File: src/rtl/wb_gpio_pkg.sv
// Shared register map, bus FSM state type and byte-lane helpers for the
// Wishbone GPIO block.
package wb_gpio_pkg;

    // Word indices (byte address bits [4:2])
    localparam logic [2:0] REG_IN      = 3'd0;
    localparam logic [2:0] REG_OUT     = 3'd1;
    localparam logic [2:0] REG_DIR     = 3'd2;
    localparam logic [2:0] REG_SET     = 3'd3;
    localparam logic [2:0] REG_CLR     = 3'd4;
    localparam logic [2:0] REG_RISE_EN = 3'd5;
    localparam logic [2:0] REG_FALL_EN = 3'd6;
    localparam logic [2:0] REG_STATUS  = 3'd7;

    typedef enum logic {
        BUS_IDLE = 1'b0,
        BUS_ACK  = 1'b1
    } bus_state_t;

    // Expand the four byte enables into a 32-bit bit mask.
    function automatic logic [31:0] byte_mask(input logic [3:0] sel);
        logic [31:0] m;
        for (int b = 0; b < 4; b++) begin
            m[8*b +: 8] = {8{sel[b]}};
        end
        return m;
    endfunction

    // Take new_val on selected byte lanes, keep old_val on the others.
    function automatic logic [31:0] byte_merge(input logic [31:0] old_val,
                                               input logic [31:0] new_val,
                                               input logic [3:0]  sel);
        logic [31:0] m;
        m = byte_mask(sel);
        return (new_val & m) | (old_val & ~m);
    endfunction

endpackage

File: src/rtl/gpio_sync_edge.sv
// Pad input synchroniser with edge detection. Edges are masked until the
// chain and prev flops hold real pad samples after reset.
module gpio_sync_edge #(
    parameter int WIDTH       = 8,
    parameter int SYNC_STAGES = 2
) (
    input  logic             clk,
    input  logic             rst,
    input  logic [WIDTH-1:0] pin,
    output logic [WIDTH-1:0] s,
    output logic [WIDTH-1:0] rise,
    output logic [WIDTH-1:0] fall
);

    localparam int CNT_W = $clog2(SYNC_STAGES + 2);
    localparam logic [CNT_W-1:0] WARM_INIT = CNT_W'(SYNC_STAGES + 1);

    logic [SYNC_STAGES-1:0][WIDTH-1:0] chain;
    logic [WIDTH-1:0]                  prev;
    logic [CNT_W-1:0]                  warm_cnt;
    logic                              warm_done;

    // Shift pads through the chain, remember last synchronised value, count down warm-up
    always_ff @(posedge clk) begin
        if (rst) begin
            chain    <= '0;
            prev     <= '0;
            warm_cnt <= WARM_INIT;
        end else begin
            // NOTE: non-blocking so each stage samples its neighbour's pre-edge value;
            // blocking assignments would collapse the chain into a single flop.
            chain <= {chain[SYNC_STAGES-2:0], pin};
            prev  <= s;
            if (warm_cnt != '0) begin
                warm_cnt <= warm_cnt - CNT_W'(1);
            end
        end
    end

    assign s         = chain[SYNC_STAGES-1];
    assign warm_done = (warm_cnt == '0);
    assign rise      = warm_done ? (s & ~prev) : '0;
    assign fall      = warm_done ? (~s & prev) : '0;

endmodule

File: src/rtl/wb_gpio_irq.sv
// Wishbone classic GPIO slave: direction, atomic set/clear, edge capture
// into a write-1-to-clear status register and a level interrupt.
module wb_gpio_irq
    import wb_gpio_pkg::*;
#(
    parameter int               WIDTH       = 8,
    parameter int               SYNC_STAGES = 2,
    parameter logic [WIDTH-1:0] OUT_RESET   = '0,
    parameter logic [WIDTH-1:0] DIR_RESET   = '0
) (
    input  logic             wb_clk_i,
    input  logic             wb_rst_i,
    input  logic [2:0]       wb_adr_i,
    input  logic [31:0]      wb_dat_i,
    output logic [31:0]      wb_dat_o,
    input  logic [3:0]       wb_sel_i,
    input  logic             wb_we_i,
    input  logic             wb_cyc_i,
    input  logic             wb_stb_i,
    output logic             wb_ack_o,
    input  logic [WIDTH-1:0] gpio_i,
    output logic [WIDTH-1:0] gpio_o,
    output logic [WIDTH-1:0] gpio_dir_o,
    output logic             irq_o
);

    // Byte-lane merge narrowed to the pin width; bits above WIDTH are dropped.
    function automatic logic [WIDTH-1:0] merge_w(input logic [WIDTH-1:0] cur,
                                                 input logic [31:0]      nxt,
                                                 input logic [3:0]       sel);
        return WIDTH'(byte_merge(32'(cur), nxt, sel));
    endfunction

    logic [WIDTH-1:0] pin_s, pin_rise, pin_fall;
    logic [WIDTH-1:0] out_q, dir_q, rise_en_q, fall_en_q, status_q;
    logic [WIDTH-1:0] wr_bits, edge_hit, status_clr;
    logic [31:0]      rd_data;
    logic             irq_q;
    logic             access, wr_en;
    bus_state_t       state;

    gpio_sync_edge #(
        .WIDTH       (WIDTH),
        .SYNC_STAGES (SYNC_STAGES)
    ) u_sync_edge (
        .clk  (wb_clk_i),
        .rst  (wb_rst_i),
        .pin  (gpio_i),
        .s    (pin_s),
        .rise (pin_rise),
        .fall (pin_fall)
    );

    // A new access is only taken while idle, so a held strobe acks every other cycle.
    assign access   = (state == BUS_IDLE) && wb_cyc_i && wb_stb_i;
    assign wr_en    = access && wb_we_i;
    assign wr_bits  = merge_w('0, wb_dat_i, wb_sel_i);
    assign edge_hit = (pin_rise & rise_en_q) | (pin_fall & fall_en_q);

    // Read mux and write-1-to-clear mask for the current access
    always_comb begin
        // NOTE: default every always_comb output first so no path leaves it
        // unassigned; otherwise synthesis infers a latch.
        rd_data    = '0;
        status_clr = '0;
        case (wb_adr_i)
            REG_IN:                    rd_data = 32'(pin_s);
            REG_OUT, REG_SET, REG_CLR: rd_data = 32'(out_q);
            REG_DIR:                   rd_data = 32'(dir_q);
            REG_RISE_EN:               rd_data = 32'(rise_en_q);
            REG_FALL_EN:               rd_data = 32'(fall_en_q);
            REG_STATUS:                rd_data = 32'(status_q);
            default:                   rd_data = '0;
        endcase
        if (wr_en && (wb_adr_i == REG_STATUS)) begin
            status_clr = wr_bits;
        end
    end

    // Bus FSM with registered ack/read data and the control register writes
    always_ff @(posedge wb_clk_i) begin
        if (wb_rst_i) begin
            state     <= BUS_IDLE;
            wb_ack_o  <= 1'b0;
            wb_dat_o  <= '0;
            out_q     <= OUT_RESET;
            dir_q     <= DIR_RESET;
            rise_en_q <= '0;
            fall_en_q <= '0;
        end else begin
            case (state)
                BUS_IDLE: begin
                    if (access) begin
                        state    <= BUS_ACK;
                        wb_ack_o <= 1'b1;
                        wb_dat_o <= rd_data;
                        if (wb_we_i) begin
                            case (wb_adr_i)
                                REG_OUT:     out_q     <= merge_w(out_q, wb_dat_i, wb_sel_i);
                                REG_DIR:     dir_q     <= merge_w(dir_q, wb_dat_i, wb_sel_i);
                                REG_SET:     out_q     <= out_q | wr_bits;
                                REG_CLR:     out_q     <= out_q & ~wr_bits;
                                REG_RISE_EN: rise_en_q <= merge_w(rise_en_q, wb_dat_i, wb_sel_i);
                                REG_FALL_EN: fall_en_q <= merge_w(fall_en_q, wb_dat_i, wb_sel_i);
                                default:     ;  // IN is read-only, STATUS handled below
                            endcase
                        end
                    end
                end
                BUS_ACK: begin
                    state    <= BUS_IDLE;
                    wb_ack_o <= 1'b0;
                end
                default: begin
                    state    <= BUS_IDLE;
                    wb_ack_o <= 1'b0;
                end
            endcase
        end
    end

    // Edge capture into STATUS (a new edge beats a same-cycle clear) and registered irq
    always_ff @(posedge wb_clk_i) begin
        if (wb_rst_i) begin
            status_q <= '0;
            irq_q    <= 1'b0;
        end else begin
            status_q <= edge_hit | (status_q & ~status_clr);
            irq_q    <= |status_q;
        end
    end

    assign gpio_o     = out_q;
    assign gpio_dir_o = dir_q;
    assign irq_o      = irq_q;

endmodule

File: config.mk
export PLATFORM = ihp-sg13g2
export DESIGN_NAME = wb_gpio_irq
export DESIGN_NICKNAME = d
export VERILOG_FILES = /design/src/rtl/wb_gpio_pkg.sv /design/src/rtl/gpio_sync_edge.sv /design/src/rtl/wb_gpio_irq.sv
export SDC_FILE = /design/constraint.sdc
export NUM_CORES = 1
export LEC_CHECK = 0
export BUFFER_PORTS_ARGS = -buffer_cell sg13g2_buf_2
export CORE_ASPECT_RATIO = 1.75
export CORE_UTILIZATION = 54
export CTS_CLUSTER_SIZE = 4
export DETAILED_ROUTE_END_ITERATION = 12
export PLACE_DENSITY = 0.92
export SKIP_LAST_GASP = 1
export SYNTH_ARGS = -nofsm -noshare
export SYNTH_HDL_FRONTEND = slang
export SYNTH_SLANG_ARGS = --single-unit
File: constraint.sdc
create_clock -name wb_clk_i -period 1.09 [get_ports wb_clk_i]
set_input_delay 0.109 -clock wb_clk_i [delete_from_list [all_inputs] [get_ports wb_clk_i]]
set_output_delay 0.109 -clock wb_clk_i [all_outputs]
set_load 0.03 [all_outputs]
File: ihp-sg13g2_excerpts/config.mk
# Excerpt of ihp-sg13g2/config.mk
# The design's config.mk overrides what is set with ?=.
export DONT_USE_CELLS += \
sg13g2_lgcp_1 \
sg13g2_sighold \
sg13g2_slgcp_1 \
sg13g2_dfrbp_2
export IO_PLACER_V ?= Metal2
export IO_PLACER_H ?= Metal3
export CORE_MARGIN ?= 17.5
export PLACE_DENSITY ?= 0.65
export MIN_ROUTING_LAYER    ?= Metal2
export MAX_ROUTING_LAYER    ?= Metal5
File: ihp-sg13g2_excerpts/tech.lef
# Excerpt of ihp-sg13g2/lef/sg13g2_tech.lef
LAYER Metal1
  TYPE ROUTING ;
  DIRECTION HORIZONTAL ;
  PITCH 0.42 ;
  WIDTH 0.16 ;
END Metal1
LAYER Metal2
  TYPE ROUTING ;
  DIRECTION VERTICAL ;
  PITCH 0.48 ;
  WIDTH 0.20 ;
END Metal2
LAYER Metal3
  TYPE ROUTING ;
  DIRECTION HORIZONTAL ;
  PITCH 0.42 ;
  WIDTH 0.20 ;
END Metal3
LAYER Metal4
  TYPE ROUTING ;
  DIRECTION VERTICAL ;
  PITCH 0.48 ;
  WIDTH 0.20 ;
END Metal4
LAYER Metal5
  TYPE ROUTING ;
  DIRECTION HORIZONTAL ;
  PITCH 0.42 ;
  WIDTH 0.20 ;
END Metal5
# Excerpt of ihp-sg13g2/lef/sg13g2_stdcell.lef
SITE CoreSite
  CLASS CORE ;
  SIZE 0.48 BY 3.78 ;
END CoreSite
File: ihp-sg13g2_excerpts/setRC.tcl
# Excerpt of ihp-sg13g2/setRC.tcl
# kohm/um and pF/um, for estimates until the routed wires are extracted.
set_layer_rc -layer Metal2 -resistance 2.53519E-03 -capacitance 1.69121E-04
set_layer_rc -layer Metal3 -resistance 1.54329E-03 -capacitance 1.82832E-04
set_layer_rc -layer Metal4 -resistance 6.31424E-04 -capacitance 1.66454E-04
set_layer_rc -layer Metal5 -resistance 6.84051E-04 -capacitance 8.57431E-05
set_wire_rc -signal -resistance 2.07259E-03 -capacitance 1.73072E-04
set_wire_rc -clock -resistance 2.48603E-03 -capacitance 1.44812E-04
File: ihp-sg13g2_excerpts/cells.lib
/* Parts of the Liberty data used for synthesis and timing (excerpt, values as in the source). It
   holds, for a selection of cell families, the type with the most instances after synthesis of the
   first run. It also covers part of the worst setup path after layout of the first run. Some of
   that path's arcs have their delay table, in full. The other tables are samples, cut to their
   first index points. Other cells, attributes and tables are omitted. */
/* ihp-sg13g2/lib/sg13g2_stdcell_typ_1p20V_25C.lib */
library (sg13g2_stdcell_typ_1p20V_25C) {
  delay_model : table_lookup;
  capacitive_load_unit (1,pf);
  leakage_power_unit : "1pW";
  time_unit : "1ns";
  voltage_unit : "1V";
  nom_temperature : 25;
  nom_voltage : 1.2;
  operating_conditions (sg13g2_stdcell_typ_1p20V_25C) {
    process : 1;
    temperature : 25;
    voltage : 1.2;
  }
  power_lut_template (POWER_7x7ds1) {
    variable_1 : input_transition_time;
    variable_2 : total_output_net_capacitance;
  }
  lu_table_template (TIMING_DELAY_7x7ds1) {
    variable_1 : input_net_transition;
    variable_2 : total_output_net_capacitance;
  }
  power_lut_template (passive_POWER_7x1ds1) {
    variable_1 : input_transition_time;
  }
  cell (sg13g2_a21oi_1) {
    area : 9.072;
    cell_leakage_power : 114.477;
    pin (Y) {
      direction : "output";
      function : "!((A1*A2)+B1)";
    }
    pin (A1) {
      direction : "input";
      capacitance : 0.00301392;
    }
    pin (A2) {
      direction : "input";
      capacitance : 0.00304949;
    }
    pin (B1) {
      direction : "input";
      capacitance : 0.00287829;
    }
  }
  cell (sg13g2_a21oi_2) {
    area : 14.5152;
    pin (Y) {
      direction : "output";
      function : "!((A1*A2)+B1)";
      timing () {
        related_pin : "A2";
        timing_sense : negative_unate;
        timing_type : combinational;
        cell_fall (TIMING_DELAY_7x7ds1) {
          index_1 ("0.0186, 0.0966, 0.174, 0.3294, 0.6408, 1.263, 2.5074");
          index_2 ("0.001, 0.0468, 0.078, 0.1296, 0.216, 0.36, 0.6");
          values ( \
            "0.0407251, 0.137925, 0.202065, 0.307787, 0.48467, 0.778815, 1.269", \
            "0.0687005, 0.175312, 0.239961, 0.345859, 0.522582, 0.817359, 1.30722", \
            "0.0866366, 0.20758, 0.274904, 0.381935, 0.558917, 0.853367, 1.34405", \
            "0.11129, 0.26087, 0.336004, 0.449969, 0.630277, 0.925324, 1.41572", \
            "0.144108, 0.344108, 0.436008, 0.566609, 0.763178, 1.06845, 1.56157", \
            "0.187736, 0.467709, 0.587161, 0.751876, 0.984449, 1.32542, 1.84446", \
            "0.247789, 0.635837, 0.80511, 1.02643, 1.32488, 1.7403, 2.3329" \
          );
        }
      }
    }
    pin (A1) {
      direction : "input";
      capacitance : 0.00581304;
    }
    pin (A2) {
      direction : "input";
      capacitance : 0.00608028;
    }
    pin (B1) {
      direction : "input";
      capacitance : 0.00564011;
    }
  }
  cell (sg13g2_dfrbpq_1) {
    area : 48.9888;
    cell_leakage_power : 510.516;
    pin (Q) {
      direction : "output";
      function : "IQ";
    }
    pin (CLK) {
      direction : "input";
      capacitance : 0.00276968;
      internal_power () {
        rise_power (passive_POWER_7x1ds1) {
          index_1 ("0.0186, 0.0966");
          values ( \
            "0.0110468, 0.0106605" \
          );
        }
      }
    }
    pin (D) {
      direction : "input";
      capacitance : 0.00141962;
    }
    pin (RESET_B) {
      direction : "input";
      capacitance : 0.00508666;
    }
    ff (IQ,IQN) {
      clear : "RESET_B'";
      clocked_on : "CLK";
      next_state : "D";
    }
  }
  cell (sg13g2_nand2_1) {
    area : 7.2576;
    cell_leakage_power : 81.2456;
    pin (Y) {
      direction : "output";
      function : "!(A*B)";
    }
    pin (A) {
      direction : "input";
      capacitance : 0.00288593;
    }
    pin (B) {
      direction : "input";
      capacitance : 0.00297812;
    }
  }
  cell (sg13g2_nand3b_1) {
    area : 12.7008;
    pin (Y) {
      direction : "output";
      function : "!(!A_N*B*C)";
      timing () {
        related_pin : "A_N";
        timing_sense : positive_unate;
        timing_type : combinational;
        cell_fall (TIMING_DELAY_7x7ds1) {
          index_1 ("0.0186, 0.0966, 0.174, 0.3294, 0.6408, 1.263, 2.5074");
          index_2 ("0.001, 0.0234, 0.039, 0.0648, 0.108, 0.18, 0.3");
          values ( \
            "0.0761481, 0.214057, 0.307378, 0.461502, 0.71923, 1.14883, 1.86472", \
            "0.107709, 0.245637, 0.339225, 0.493611, 0.751407, 1.18122, 1.89755", \
            "0.127132, 0.265134, 0.35891, 0.513288, 0.772956, 1.2013, 1.91731", \
            "0.155041, 0.292877, 0.386609, 0.541097, 0.799201, 1.22905, 1.94541", \
            "0.192686, 0.330485, 0.424028, 0.578499, 0.836764, 1.26663, 1.98261", \
            "0.239366, 0.381156, 0.473999, 0.627672, 0.88559, 1.31557, 2.03175", \
            "0.293573, 0.447047, 0.540555, 0.693723, 0.950757, 1.38022, 2.09688" \
          );
        }
      }
    }
    pin (A_N) {
      direction : "input";
      capacitance : 0.00222256;
    }
    pin (B) {
      direction : "input";
      capacitance : 0.00297309;
    }
    pin (C) {
      direction : "input";
      capacitance : 0.00298984;
    }
  }
  cell (sg13g2_nor2b_1) {
    area : 9.072;
    cell_leakage_power : 130.258;
    pin (Y) {
      direction : "output";
      function : "!(A+!B_N)";
      internal_power () {
        related_pin : "B_N";
        rise_power (POWER_7x7ds1) {
          index_1 ("0.0186, 0.0966, 0.174");
          index_2 ("0.001, 0.0234, 0.039");
          values ( \
            "0.00436584, 0.0045332, 0.00452125", \
            "0.00426615, 0.00448037, 0.00457411", \
            "0.00423278, 0.00442954, 0.00443637" \
          );
        }
      }
    }
    pin (A) {
      direction : "input";
      capacitance : 0.00292348;
    }
    pin (B_N) {
      direction : "input";
      capacitance : 0.00226593;
    }
  }
  cell (sg13g2_o21ai_1) {
    area : 9.072;
    pin (Y) {
      direction : "output";
      function : "!((A1+A2)*B1)";
      timing () {
        related_pin : "A2";
        timing_sense : negative_unate;
        timing_type : combinational;
        cell_fall (TIMING_DELAY_7x7ds1) {
          index_1 ("0.0186, 0.0966, 0.174, 0.3294, 0.6408, 1.263, 2.5074");
          index_2 ("0.001, 0.0234, 0.039, 0.0648, 0.108, 0.18, 0.3");
          values ( \
            "0.0393224, 0.133673, 0.19786, 0.304057, 0.481726, 0.777599, 1.27088", \
            "0.0625656, 0.168741, 0.233757, 0.340186, 0.518086, 0.81456, 1.30742", \
            "0.0752713, 0.197652, 0.26575, 0.373535, 0.551716, 0.848064, 1.34173", \
            "0.0903018, 0.244209, 0.320506, 0.435625, 0.617644, 0.914489, 1.40805", \
            "0.105905, 0.314431, 0.408094, 0.540585, 0.739224, 1.04678, 1.54334", \
            "0.119384, 0.412472, 0.536391, 0.703169, 0.938571, 1.28172, 1.80436", \
            "0.127418, 0.532428, 0.707497, 0.935265, 1.23622, 1.65535, 2.25106" \
          );
        }
      }
    }
    pin (A1) {
      direction : "input";
      capacitance : 0.00337155;
    }
    pin (A2) {
      direction : "input";
      capacitance : 0.0033406;
    }
    pin (B1) {
      direction : "input";
      capacitance : 0.00320963;
    }
  }
}
======== The excerpt's cells in the synthesized netlist of the first run ========
instances and area
  library cell      number  total area (um^2)
  dfrbpq_1          77      3772.1
  nor2b_1           57      517.1
  a21oi_1           43      390.1
  nand2_1           43      312.1
  o21ai_1           25      226.8
  nand3b_1          1       12.7
  other types (20)  157     1581.6
  all cells         403     6812.5

======== Cell delays on the worst setup path of the routed design of the first run ========
Extracted parasitics: loads include the wires, and delays are computed at the effective capacitance, not at the whole load.
start of the path
  path type ............................... reg2reg
  clock arrival at the launching flip-flop .. 0.3004 ns
arcs
  library cell  timing arc  transitions  input wire delay (ns)  slew at the input (ns)  fanout  load capacitance (pF)  cell delay (ns)  arrival at the output (ns)
  dfrbpq_1      CLK->Q      rise->fall   0.0000                 0.0279                  2       0.0070                 0.1734           0.4738
  nand3b_1      A_N->Y      fall->fall   0.0000                 0.0306                  1       0.0075                 0.1210           0.5948
  buf_4         A->X        fall->fall   0.0001                 0.0855                  4       0.0338                 0.1172           0.7121
  buf_8         A->X        fall->fall   0.0007                 0.0408                  3       0.0198                 0.0802           0.7931
  nor2_2        A->Y        fall->rise   0.0001                 0.0235                  2       0.0172                 0.0896           0.8828
  a21oi_2       A2->Y       rise->fall   0.0001                 0.0897                  8       0.0480                 0.1738           1.0567
  a21oi_1       B1->Y       fall->rise   0.0012                 0.1686                  1       0.0110                 0.1574           1.2153
  o21ai_1       A2->Y       rise->fall   0.0002                 0.1326                  1       0.0036                 0.0816           1.2971
at the end point
  arrival time ............................ 1.2972 ns
  required time ........................... 1.2614 ns
  setup slack ............................. -0.0357 ns

==> metrics.md, run 1 <==
| Metric | Value |
|---|---|
| Status | finished, violations left |
| Failing checks | max-fanout violations, negative setup slack |
| Reg-to-reg endpoint | gpio_o[6] |
| Slew Viols, Final | 0 |
| Post-synthesis mux area share | 0.0322 |
| Drt via density | 6.02 |
| Leakage | 271 nW |
| Pre-CTS WS | -0.136 ns |
| Max-fanout violation count | 1 |
| Mapped cell area | 0.00681 mm2 |
| Die H | 184 um |
| Most frequent cells in the layout | 77 x dfrbpq_1, 77 x tiehi, 58 x buf_2 |
| PwrDens | 824 mW/mm2 |
| CTS tree | done |
| RSZ-0062 raised after global routing | true |
| TNS Setup | -0.107 ns |
| HP Class | input port to flip-flop |
| Critical path class | flip-flop to flip-flop |
| FILL cells | 453 |
| Site Rows | 38 |
| Element type at the critical path start | flip-flop |
| ANT cells | 0 |
| WP data arrival | 1.30 ns |
| Final-report hold violation count | 0 |
| PortBufs | 50 |
| Largest net degree at the start of global routing | 17 |
| Post-synth cell types | 26 |
| Final worst path period share | 1.03 |
| Starting density of the core | 0.561 |
| Worst VDD drop | 9340 uV |
| Cells after Synth | 403 |
| Horiz. Die Dim | 120 um |
| Grt total ovfl | 0 |
| Sequential fraction of the synthesis area | 0.554 |
| Final RePlAce weighted congestion | 0.529 |
| Worst hold path depth | 3 |
| Die area | 0.0220 mm2 |
| Overall Global Routing Usage | 0.0937 |
| Num CTS Buffers | 17 |
| Worst Tran Pin Value | 0.225 ns |
| Worst hold slack | 0.0230 ns |
| Clock Path Buffers | 2 |
| Peak Freq | 888 MHz |
| Iter 0 DRT Violations | 364 |
| DR WL/cell | 26.8 um |
| Critical R2R Launch | state |
| Data required, critical path | 1.26 ns |
| Vias in the first global route | 3287 |
| Final Util | 0.749 |
| Rel. slew slack | 0.910 |
| Antenna Nets Post-Route | 0 |
| Clock-pin slew on the worst setup and hold paths | 0.03 ns |
| Later-pin clock latency in the skew report | 0.30 ns |
| CP Max Fanout | 8 |
| Simple-Gate Fraction of Synth Area | 0.187 |
| Ports | 102 |
| Share of layout cells above drive strength 1 | 0.186 |
| Routed wire length | 15.5 mm |
| # nets final | 631 |
| R2R setup slack | -0.04 ns |
| Average size of a mapped cell | 16.9 um2 |
| Largest family of logic cells by synthesized area | simple AND/OR/NAND/NOR gates |
| First-pass GRT wire length | 22.3 mm |
| Initial antenna violation count | 0 |
| Area delta synth->final | 33.4% |
| Xor/xnor share of the synthesized area | 0 |
| Synth Warn # | 1 |
| CTS sink cnt | 77 |
| Compound-gate portion of the synthesized area | 0.152 |
| CTS Root Cell | buf_8 |
| Crit path time final | 1.13 ns |
| Vias | 3489 |
| #FFs+latches synth | 77 |
| Clk_skew | 0.0108 ns |
| Worst hold endpoint | gpio_o[7] |
| Pre-Repair DR Iteration Count | 5 |
| PnR Total Power | 7.49 mW |
| DP Wirelength | 10.5 mm |
| Hold wc startpoint | wb_dat_i[7] |
| Crit. End Element | flip-flop |
| R2R depth | 7 |
| H-tree level count | 4 |
| Drc violations | 0 |
| Setup crit start | state |
| PnR worst setup slack | -0.0357 ns |
| Max cap viols | 0 |
| Final Setup Violations | 5 |
| Core Area | 0.0121 mm2 |
| Tap cells | 0 |
-- where the power goes --
part	total [mW]	switching, mW	internal, mW
sequential	3.92	0.0245	3.90
combinational	0.438	0.280	0.158
clock	3.13	0.929	2.20
total	7.49	1.23	6.26
-- cell usage after synthesis (all sizes together) --
cell	count	area [um2]
nand3b	1	12.7
a21o	2	25.4
nand3	8	72.6
o21ai	25	227
inv	18	98.0
nor4	4	65.3
mux2	10	181
a221oi	15	218
buf	49	399
nor2	5	36.3
a21oi	43	390
nand2b	22	200
or3	1	12.7
mux4	1	38.1
nor2b	57	517
dfrbpq	77	3770
and3	3	38.1
tiehi	1	7.26
or2	1	9.07
a22oi	16	174
nand2	43	312
tielo	1	7.26
-- per-layer routing --
layer,global-route usage,vias up,wire (um)
Metal4,0.0126,2,1870
Metal2,0.264,1577,8130
Metal5,0,-,4
Metal3,0.116,243,5520
Metal1,-,1667,-
-- cells by family after synthesis --
logic type,count (synthesis)
flops,77
buf+inv,67
other cells,2
simple gates,145
mux,11
compound gates,101
-- worst max path at each step --
stage / to / slack [ns]
floorplan: gpio_o[0] / 0.09
global placement: gpio_o[6] / -0.05
detailed placement: gpio_o[6] / -0.14
CTS: status_q[5] / 0.004
global route: rise_en_q[3] / -0.13
finish: gpio_o[6] / -0.04
-- sequential cells by signal, indices dropped and copies added (netlist names) --
| name | count |
|---|---|
| u_sync_edge.prev | 8 |
| fall_en_q | 8 |
| u_sync_edge.chain | 8 |
| u_sync_edge.s | 8 |
| wb_ack_o | 1 |
| u_sync_edge.warm_cnt | 2 |
| irq_o | 1 |
| state | 1 |
| status_q | 8 |
| rise_en_q | 8 |
| wb_dat_o | 8 |
| gpio_dir_o | 8 |
| gpio_o | 8 |
-- final cells by class --
| cell class | count | area, um2 | share of cell area |
|---|---|---|---|
| Clock buffer | 17 | 749 | 0.0825 |
| Clock inverter | 3 | 16.3 | 0.00180 |
| Tie cell | 101 | 733 | 0.0807 |
| Multi-Input combinational cell | 257 | 2620 | 0.288 |
| Inverter | 18 | 98.0 | 0.0108 |
| Timing Repair Buffer | 107 | 1100 | 0.121 |
| Sequential cell | 77 | 3770 | 0.415 |
-- worst max-delay path, cell delays in order (launching register included) --
cell and delay (ns):
dfrbpq_1 0.17, nand3b_1 0.12, buf_4 0.12, buf_8 0.08
nor2_2 0.09, a21oi_2 0.17, a21oi_1 0.16, o21ai_1 0.08
-- per-stage QoR --
stage               instance area (um2)  instances
floorplan                          7530        502
finish                             9090        580
CTS                                8910        577
global route                       9090        580
detailed placement                 7960        546
global placement                   7960        546
-- what timing repair did --
action                                 in CTS  in global routing
hold buffers                                9                  0
setup buffers                               2                  3
pin swaps                                   1                 17
resized for setup                           3                 29
endpoints found under the hold margin      10                  0
setup endpoints to repair                  39                 44
No activity file was read; power rests on OpenSTA's default activity.
==> run 2: changes to the inputs <==
--- a/config.mk
+++ b/config.mk
@@ -7,10 +7,10 @@
 export LEC_CHECK = 0
 export BUFFER_PORTS_ARGS = -buffer_cell sg13g2_buf_2
 export CORE_ASPECT_RATIO = 1.75
-export CORE_UTILIZATION = 54
+export CORE_UTILIZATION = 25
 export CTS_CLUSTER_SIZE = 4
 export DETAILED_ROUTE_END_ITERATION = 12
-export PLACE_DENSITY = 0.92
+export PLACE_DENSITY = 0.53
 export SKIP_LAST_GASP = 1
 export SYNTH_ARGS = -nofsm -noshare
 export SYNTH_HDL_FRONTEND = slang
==> run 2 against run 1 <==
  * The run still ends with max-fanout violations, negative setup slack unresolved
  * Sequential cell count did not move
  * First-iteration DRC count down 44%
  * Utilization is 41 points lower
  * Global-route usage is 4.4 points lower
  * Via count is 10% lower
  * Critical endpoint is now gpio_dir_o[3]
  * Largest power group unchanged
==> metrics.md, run 2 (synthesized netlist as in run 1, its figures left out) <==
| Metric | Value |
|---|---|
| # nets final | 631 |
| CTS sink cnt | 77 |
| DR WL/cell | 24.6 um |
| Worst VDD drop | 16200 uV |
| Drt via density | 5.38 |
| First-pass GRT wire length | 22.0 mm |
| HP Class | input port to flip-flop |
| WL Metal3 | 5.62 mm |
| Iter 0 DRT Violations | 203 |
| Share of layout cells above drive strength 1 | 0.222 |
| Core Area | 0.0268 mm2 |
| TNS Setup | -0.00425 ns |
| Horiz. Die Dim | 160 um |
| Rel. slew slack | 0.902 |
| CP Max Fanout | 4 |
| Critical path class | flip-flop to flip-flop |
| Pre-Repair DR Iteration Count | 4 |
| Crit. End Element | flip-flop |
| Post-CTS Setup Bufs | 0 |
| Vias in the first global route | 3254 |
| Initial antenna violation count | 0 |
| Drc violations | 0 |
| Peak Freq | 914 MHz |
| DP Area | 0.00803 mm2 |
| Final RePlAce weighted congestion | 0.508 |
| PnR worst setup slack | -0.00425 ns |
| CTS Root Cell | buf_8 |
| Data required, critical path | 1.25 ns |
| Routed length on Metal2 | 7.78 mm |
| Worst Tran Pin Value | 0.246 ns |
| Later-pin clock latency in the skew report | 0.29 ns |
| Starting density of the core | 0.254 |
| Fin area | 0.00921 mm2 |
| Overall Global Routing Usage | 0.0496 |
| Routed wire length | 14.3 mm |
| Final-report hold violation count | 0 |
| Pre-CTS WS | -0.0424 ns |
| Ports | 102 |
| CTS tree | done |
| Clock-pin slew on the worst setup and hold paths | 0.03 ns |
| WP data arrival | 1.26 ns |
| Clock Path Buffers | 2 |
| H-tree level count | 4 |
| Clk_skew | 0.00742 ns |
| Antenna Nets Post-Route | 0 |
| Status | finished, violations left |
| DP Wirelength | 11.4 mm |
| Max-fanout violation count | 1 |
| Slew Viols, Final | 0 |
| Metal4 wire len | 839 um |
| Failing checks | max-fanout violations, negative setup slack |
| Final worst path period share | 1.00 |
| RSZ-0062 raised after global routing | true |
| Most frequent cells in the layout | 77 x dfrbpq_1, 77 x tiehi, 60 x buf_2 |
| ANT cells | 0 |
| Site Rows | 57 |
| Worst hold slack | 0.0225 ns |
| Largest net degree at the start of global routing | 17 |
| PortBufs | 50 |
| Num CTS Buffers | 17 |
| PwrDens | 812 mW/mm2 |
| Grt total ovfl | 0 |
| Leakage | 1140 nW |
| Crit path time final | 1.09 ns |
| Tap cells | 0 |
| Area delta synth->final | 35.1% |
| Die area | 0.0405 mm2 |
| Vias | 3123 |
| Die H | 253 um |
| PnR Total Power | 7.47 mW |
| Max cap viols | 0 |
| Final Setup Violations | 1 |
| Element type at the critical path start | flip-flop |
## run 2: cell count changes in the layout (fill, tap and decap cells not counted), sizes merged
cell,change
buf,-1
dlygate4sd3,+1
## run 2: final timing paths
check | from | endpoint | slack (ns) | cells after the start
max | state | gpio_dir_o[3] | -0.004 | 8
min | wb_dat_i[5] | rise_en_q[5] | 0.02 | 3
max reg2reg | state | gpio_dir_o[3] | -0.004 | 8
min reg2reg | u_sync_edge.chain[5] | u_sync_edge.s[5] | 0.25 | 1
## run 2: through the flow
step	util	std cells
after global placement	0.300	550
after floorplan	-	502
final	0.344	580
after global routing	0.344	580
after CTS	0.335	580
after detailed placement	0.300	550
## run 2: report_power, final
group	switching, mW	total (mW)	internal, mW
sequential	0.0217	3.92	3.90
clock	0.920	3.12	2.20
combinational	0.269	0.433	0.164
total	1.21	7.47	6.26
## run 2: metal layers
metal	share of wire	up-vias	GRT usage
Metal4	0.059	2	0.000333
Metal5	0.0019	-	0
Metal2	0.55	1357	0.136
Metal3	0.39	98	0.0703
Metal1	-	1666	-
## run 2: timing repair
action	4_1_cts	5_1_grt
gates resized for setup	5	46
hold buffers	10	0
endpoints found under the hold margin	12	0
pin swaps	2	28
endpoints found under the setup margin	20	46
## run 2: cell type report
type,instances,area [um2]
tie cells,101,733
fillers,1794,17600
inverters,18,98.0
flip-flops and latches,77,3770
repair buffers,107,1160
clock inverters,3,16.3
multi-input cells,257,2680
clock buffers,17,749
## run 2: worst max-delay path, cell delays in order (launching register included)
cell	delay, ns
dfrbpq_1	0.18
nand3b_1	0.12
buf_4	0.12
nor2_2	0.08
buf_1	0.09
nand3_1	0.13
buf_4	0.14
nand2_1	0.04
a21oi_1	0.06
==> run 3: changes to the inputs <==
--- a/config.mk
+++ b/config.mk
@@ -11,6 +11,7 @@
 export CTS_CLUSTER_SIZE = 4
 export DETAILED_ROUTE_END_ITERATION = 12
 export PLACE_DENSITY = 0.53
+export SKIP_CTS_REPAIR_TIMING = 1
 export SKIP_LAST_GASP = 1
 export SYNTH_ARGS = -nofsm -noshare
 export SYNTH_HDL_FRONTEND = slang
==> constraint.sdc (replaced) <==
create_clock -name wb_clk_i -period 1.4 [get_ports wb_clk_i]
set_input_delay 0.14 -clock wb_clk_i [delete_from_list [all_inputs] [get_ports wb_clk_i]]
set_output_delay 0.14 -clock wb_clk_i [all_outputs]
set_load 0.03 [all_outputs]
==> run 3 against run 2 <==
  * Largest cell class unchanged
  * Cell count down 1.4%
  * Sequential power down 22%
  * Wire length down 2.0%
  * Combinational power down 29%
  * Global-route usage about the same
  * Non-clock buffer count down 8
  * Clock skew down 0.0043 ns
  * The flow finishes with violations (max-fanout violations)
  * Worst setup slack better by 0.13 ns
  * Utilization down 1.5 points
  * Total power down 23%
  * Via count down 3.0%
==> metrics.md, run 3 (synthesized netlist as in run 1, its figures left out) <==
| Metric | Value |
|---|---|
| Horiz. Die Dim | 160 um |
| R2R setup slack | 0.13 ns |
| Pre-CTS WS | 0.126 ns |
| PnR worst setup slack | 0.128 ns |
| Die H | 253 um |
| Clock-pin slew on the worst setup and hold paths | 0.03 ns |
| Clk_skew | 0.00312 ns |
| Drc violations | 0 |
| Element type at the critical path start | flip-flop |
| Status | finished, violations left |
| Reg-to-reg endpoint | gpio_o[6] |
| PnR Total Power | 5.79 mW |
| Starting density of the core | 0.254 |
| Vias | 3028 |
| Crit. End Element | flip-flop |
| Core Area | 0.0268 mm2 |
| Antenna Nets Post-Route | 0 |
| Clock Path Buffers | 2 |
| WL Metal3 | 5.57 mm |
| Vias in the first global route | 3182 |
| Peak Freq | 786 MHz |
| Pre-Repair DR Iteration Count | 4 |
| ANT cells | 0 |
| Die area | 0.0405 mm2 |
| Max cap viols | 0 |
| DP Wirelength | 11.5 mm |
| Final Setup Violations | 0 |
| Top sig layer | Metal4 |
| Final RePlAce weighted congestion | 0.511 |
| Rel. slew slack | 0.838 |
| Later-pin clock latency in the skew report | 0.29 ns |
| Routed wire length | 14.0 mm |
| Register area | 0.00377 mm2 |
| Iter 0 DRT Violations | 107 |
| Routed length on Metal2 | 7.79 mm |
| Grt total ovfl | 0 |
| First-pass GRT wire length | 21.9 mm |
| R2R depth | 6 |
| Critical path class | flip-flop to flip-flop |
| TNS Setup | 0 ns |
| Multi-input logic area | 0.00253 mm2 |
| WP data arrival | 1.45 ns |
| H-tree level count | 4 |
| Drt via density | 5.29 |
| Placed cells | 544 |
| Final-report hold violation count | 0 |
| Fin area | 0.00879 mm2 |
| Worst VDD drop | 8100 uV |
| Crit path time final | 1.27 ns |
| DP Area | 0.00790 mm2 |
| Metal4 wire len | 619 um |
| Tap cells | 0 |
| Site Rows | 57 |
| PwrDens | 659 mW/mm2 |
| Setup crit start | state |
| Ports | 102 |
| Data required, critical path | 1.57 ns |
| DR WL/cell | 24.4 um |
| Initial antenna violation count | 0 |
| Slew Viols, Final | 0 |
| PortBufs | 50 |
| Largest net degree at the start of global routing | 17 |
| Worst Tran Pin Value | 0.405 ns |
| Area delta synth->final | 29.1% |
| Overall Global Routing Usage | 0.0492 |
| Critical R2R Launch | state |
| CTS Root Cell | buf_8 |
| HP Class | input port to flip-flop |
| Worst setup path endpoint | gpio_o[6] |
| Max-fanout violation count | 1 |
| Final Non-Filler Cells | 572 |
| Most frequent cells in the layout | 77 x dfrbpq_1, 77 x tiehi, 57 x nor2b_1, 57 x buf_2 |
| Leakage | 1160 nW |
| CP Max Fanout | 8 |
| CTS tree | done |
| Num CTS Buffers | 17 |
| Share of layout cells above drive strength 1 | 0.133 |
| CTS sink cnt | 77 |
| FILL cells | 1789 |
| Final worst path period share | 0.909 |
| RSZ-0062 raised after global routing | true |
| # nets final | 623 |
| Failing checks | max-fanout violations |
[run 3: cell count changes in the layout (fill, tap and decap cells not counted), moves of 7 or more]
cell     previous run  this run
a21oi_1            26        43
a21oi_2            17         0
nand2_1            29        43
nand2_2            14         0
buf_1              22        34
buf_8               9         1
buf_4               7         0
[run 3: worst max-delay path, stage by stage (launching register included)]
cell	delay, ns
dfrbpq_1	0.18
nand3b_1	0.24
buf_2	0.16
nor2_1	0.09
a21oi_1	0.27
a21oi_1	0.14
o21ai_1	0.08
[run 3: report_power, final]
group / internal (mW) / total (mW) / switching, mW
Clock: 1.71 / 2.43 / 0.716
Sequential: 3.04 / 3.05 / 0.0166
Combinational: 0.109 / 0.308 / 0.199
[run 3: worst min-delay path by stage]
stage,start,to,slack (ns),cells after the start
CTS,gpio_i[0],u_sync_edge.chain[0],-0.02,2
finish,wb_dat_i[6],rise_en_q[6],0.04,3
floorplan,gpio_i[0],u_sync_edge.chain[0],0.23,1
global placement,u_sync_edge.chain[0],u_sync_edge.s[0],0.25,1
detailed placement,u_sync_edge.chain[0],u_sync_edge.s[0],0.25,1
global route,wb_dat_i[6],rise_en_q[6],0.02,3
[run 3: per-stage QoR]
step / hold slack [ns] / utilization
after global placement: 0.248 / 0.295
after floorplan: 0.230 / -
after detailed placement: 0.250 / 0.295
final: 0.0392 / 0.328
after CTS: -0.0240 / 0.323
after global routing: 0.0230 / 0.328
[run 3: metal layers]
layer   GRT usage  vias up
Metal2      0.133     1294
Metal3     0.0708       79
Metal4          0        0
Metal1          -     1655
Metal5          0        -
[run 3: layout make-up]
class                           instances  share of cell area
Clock buffer                           17              0.0852
Clock inverter                          3             0.00186
Inverter                               18              0.0111
Multi-Input combinational cell        257               0.288
Sequential cell                        77               0.429
Tie cell                              101              0.0834
Timing Repair Buffer                   99               0.102
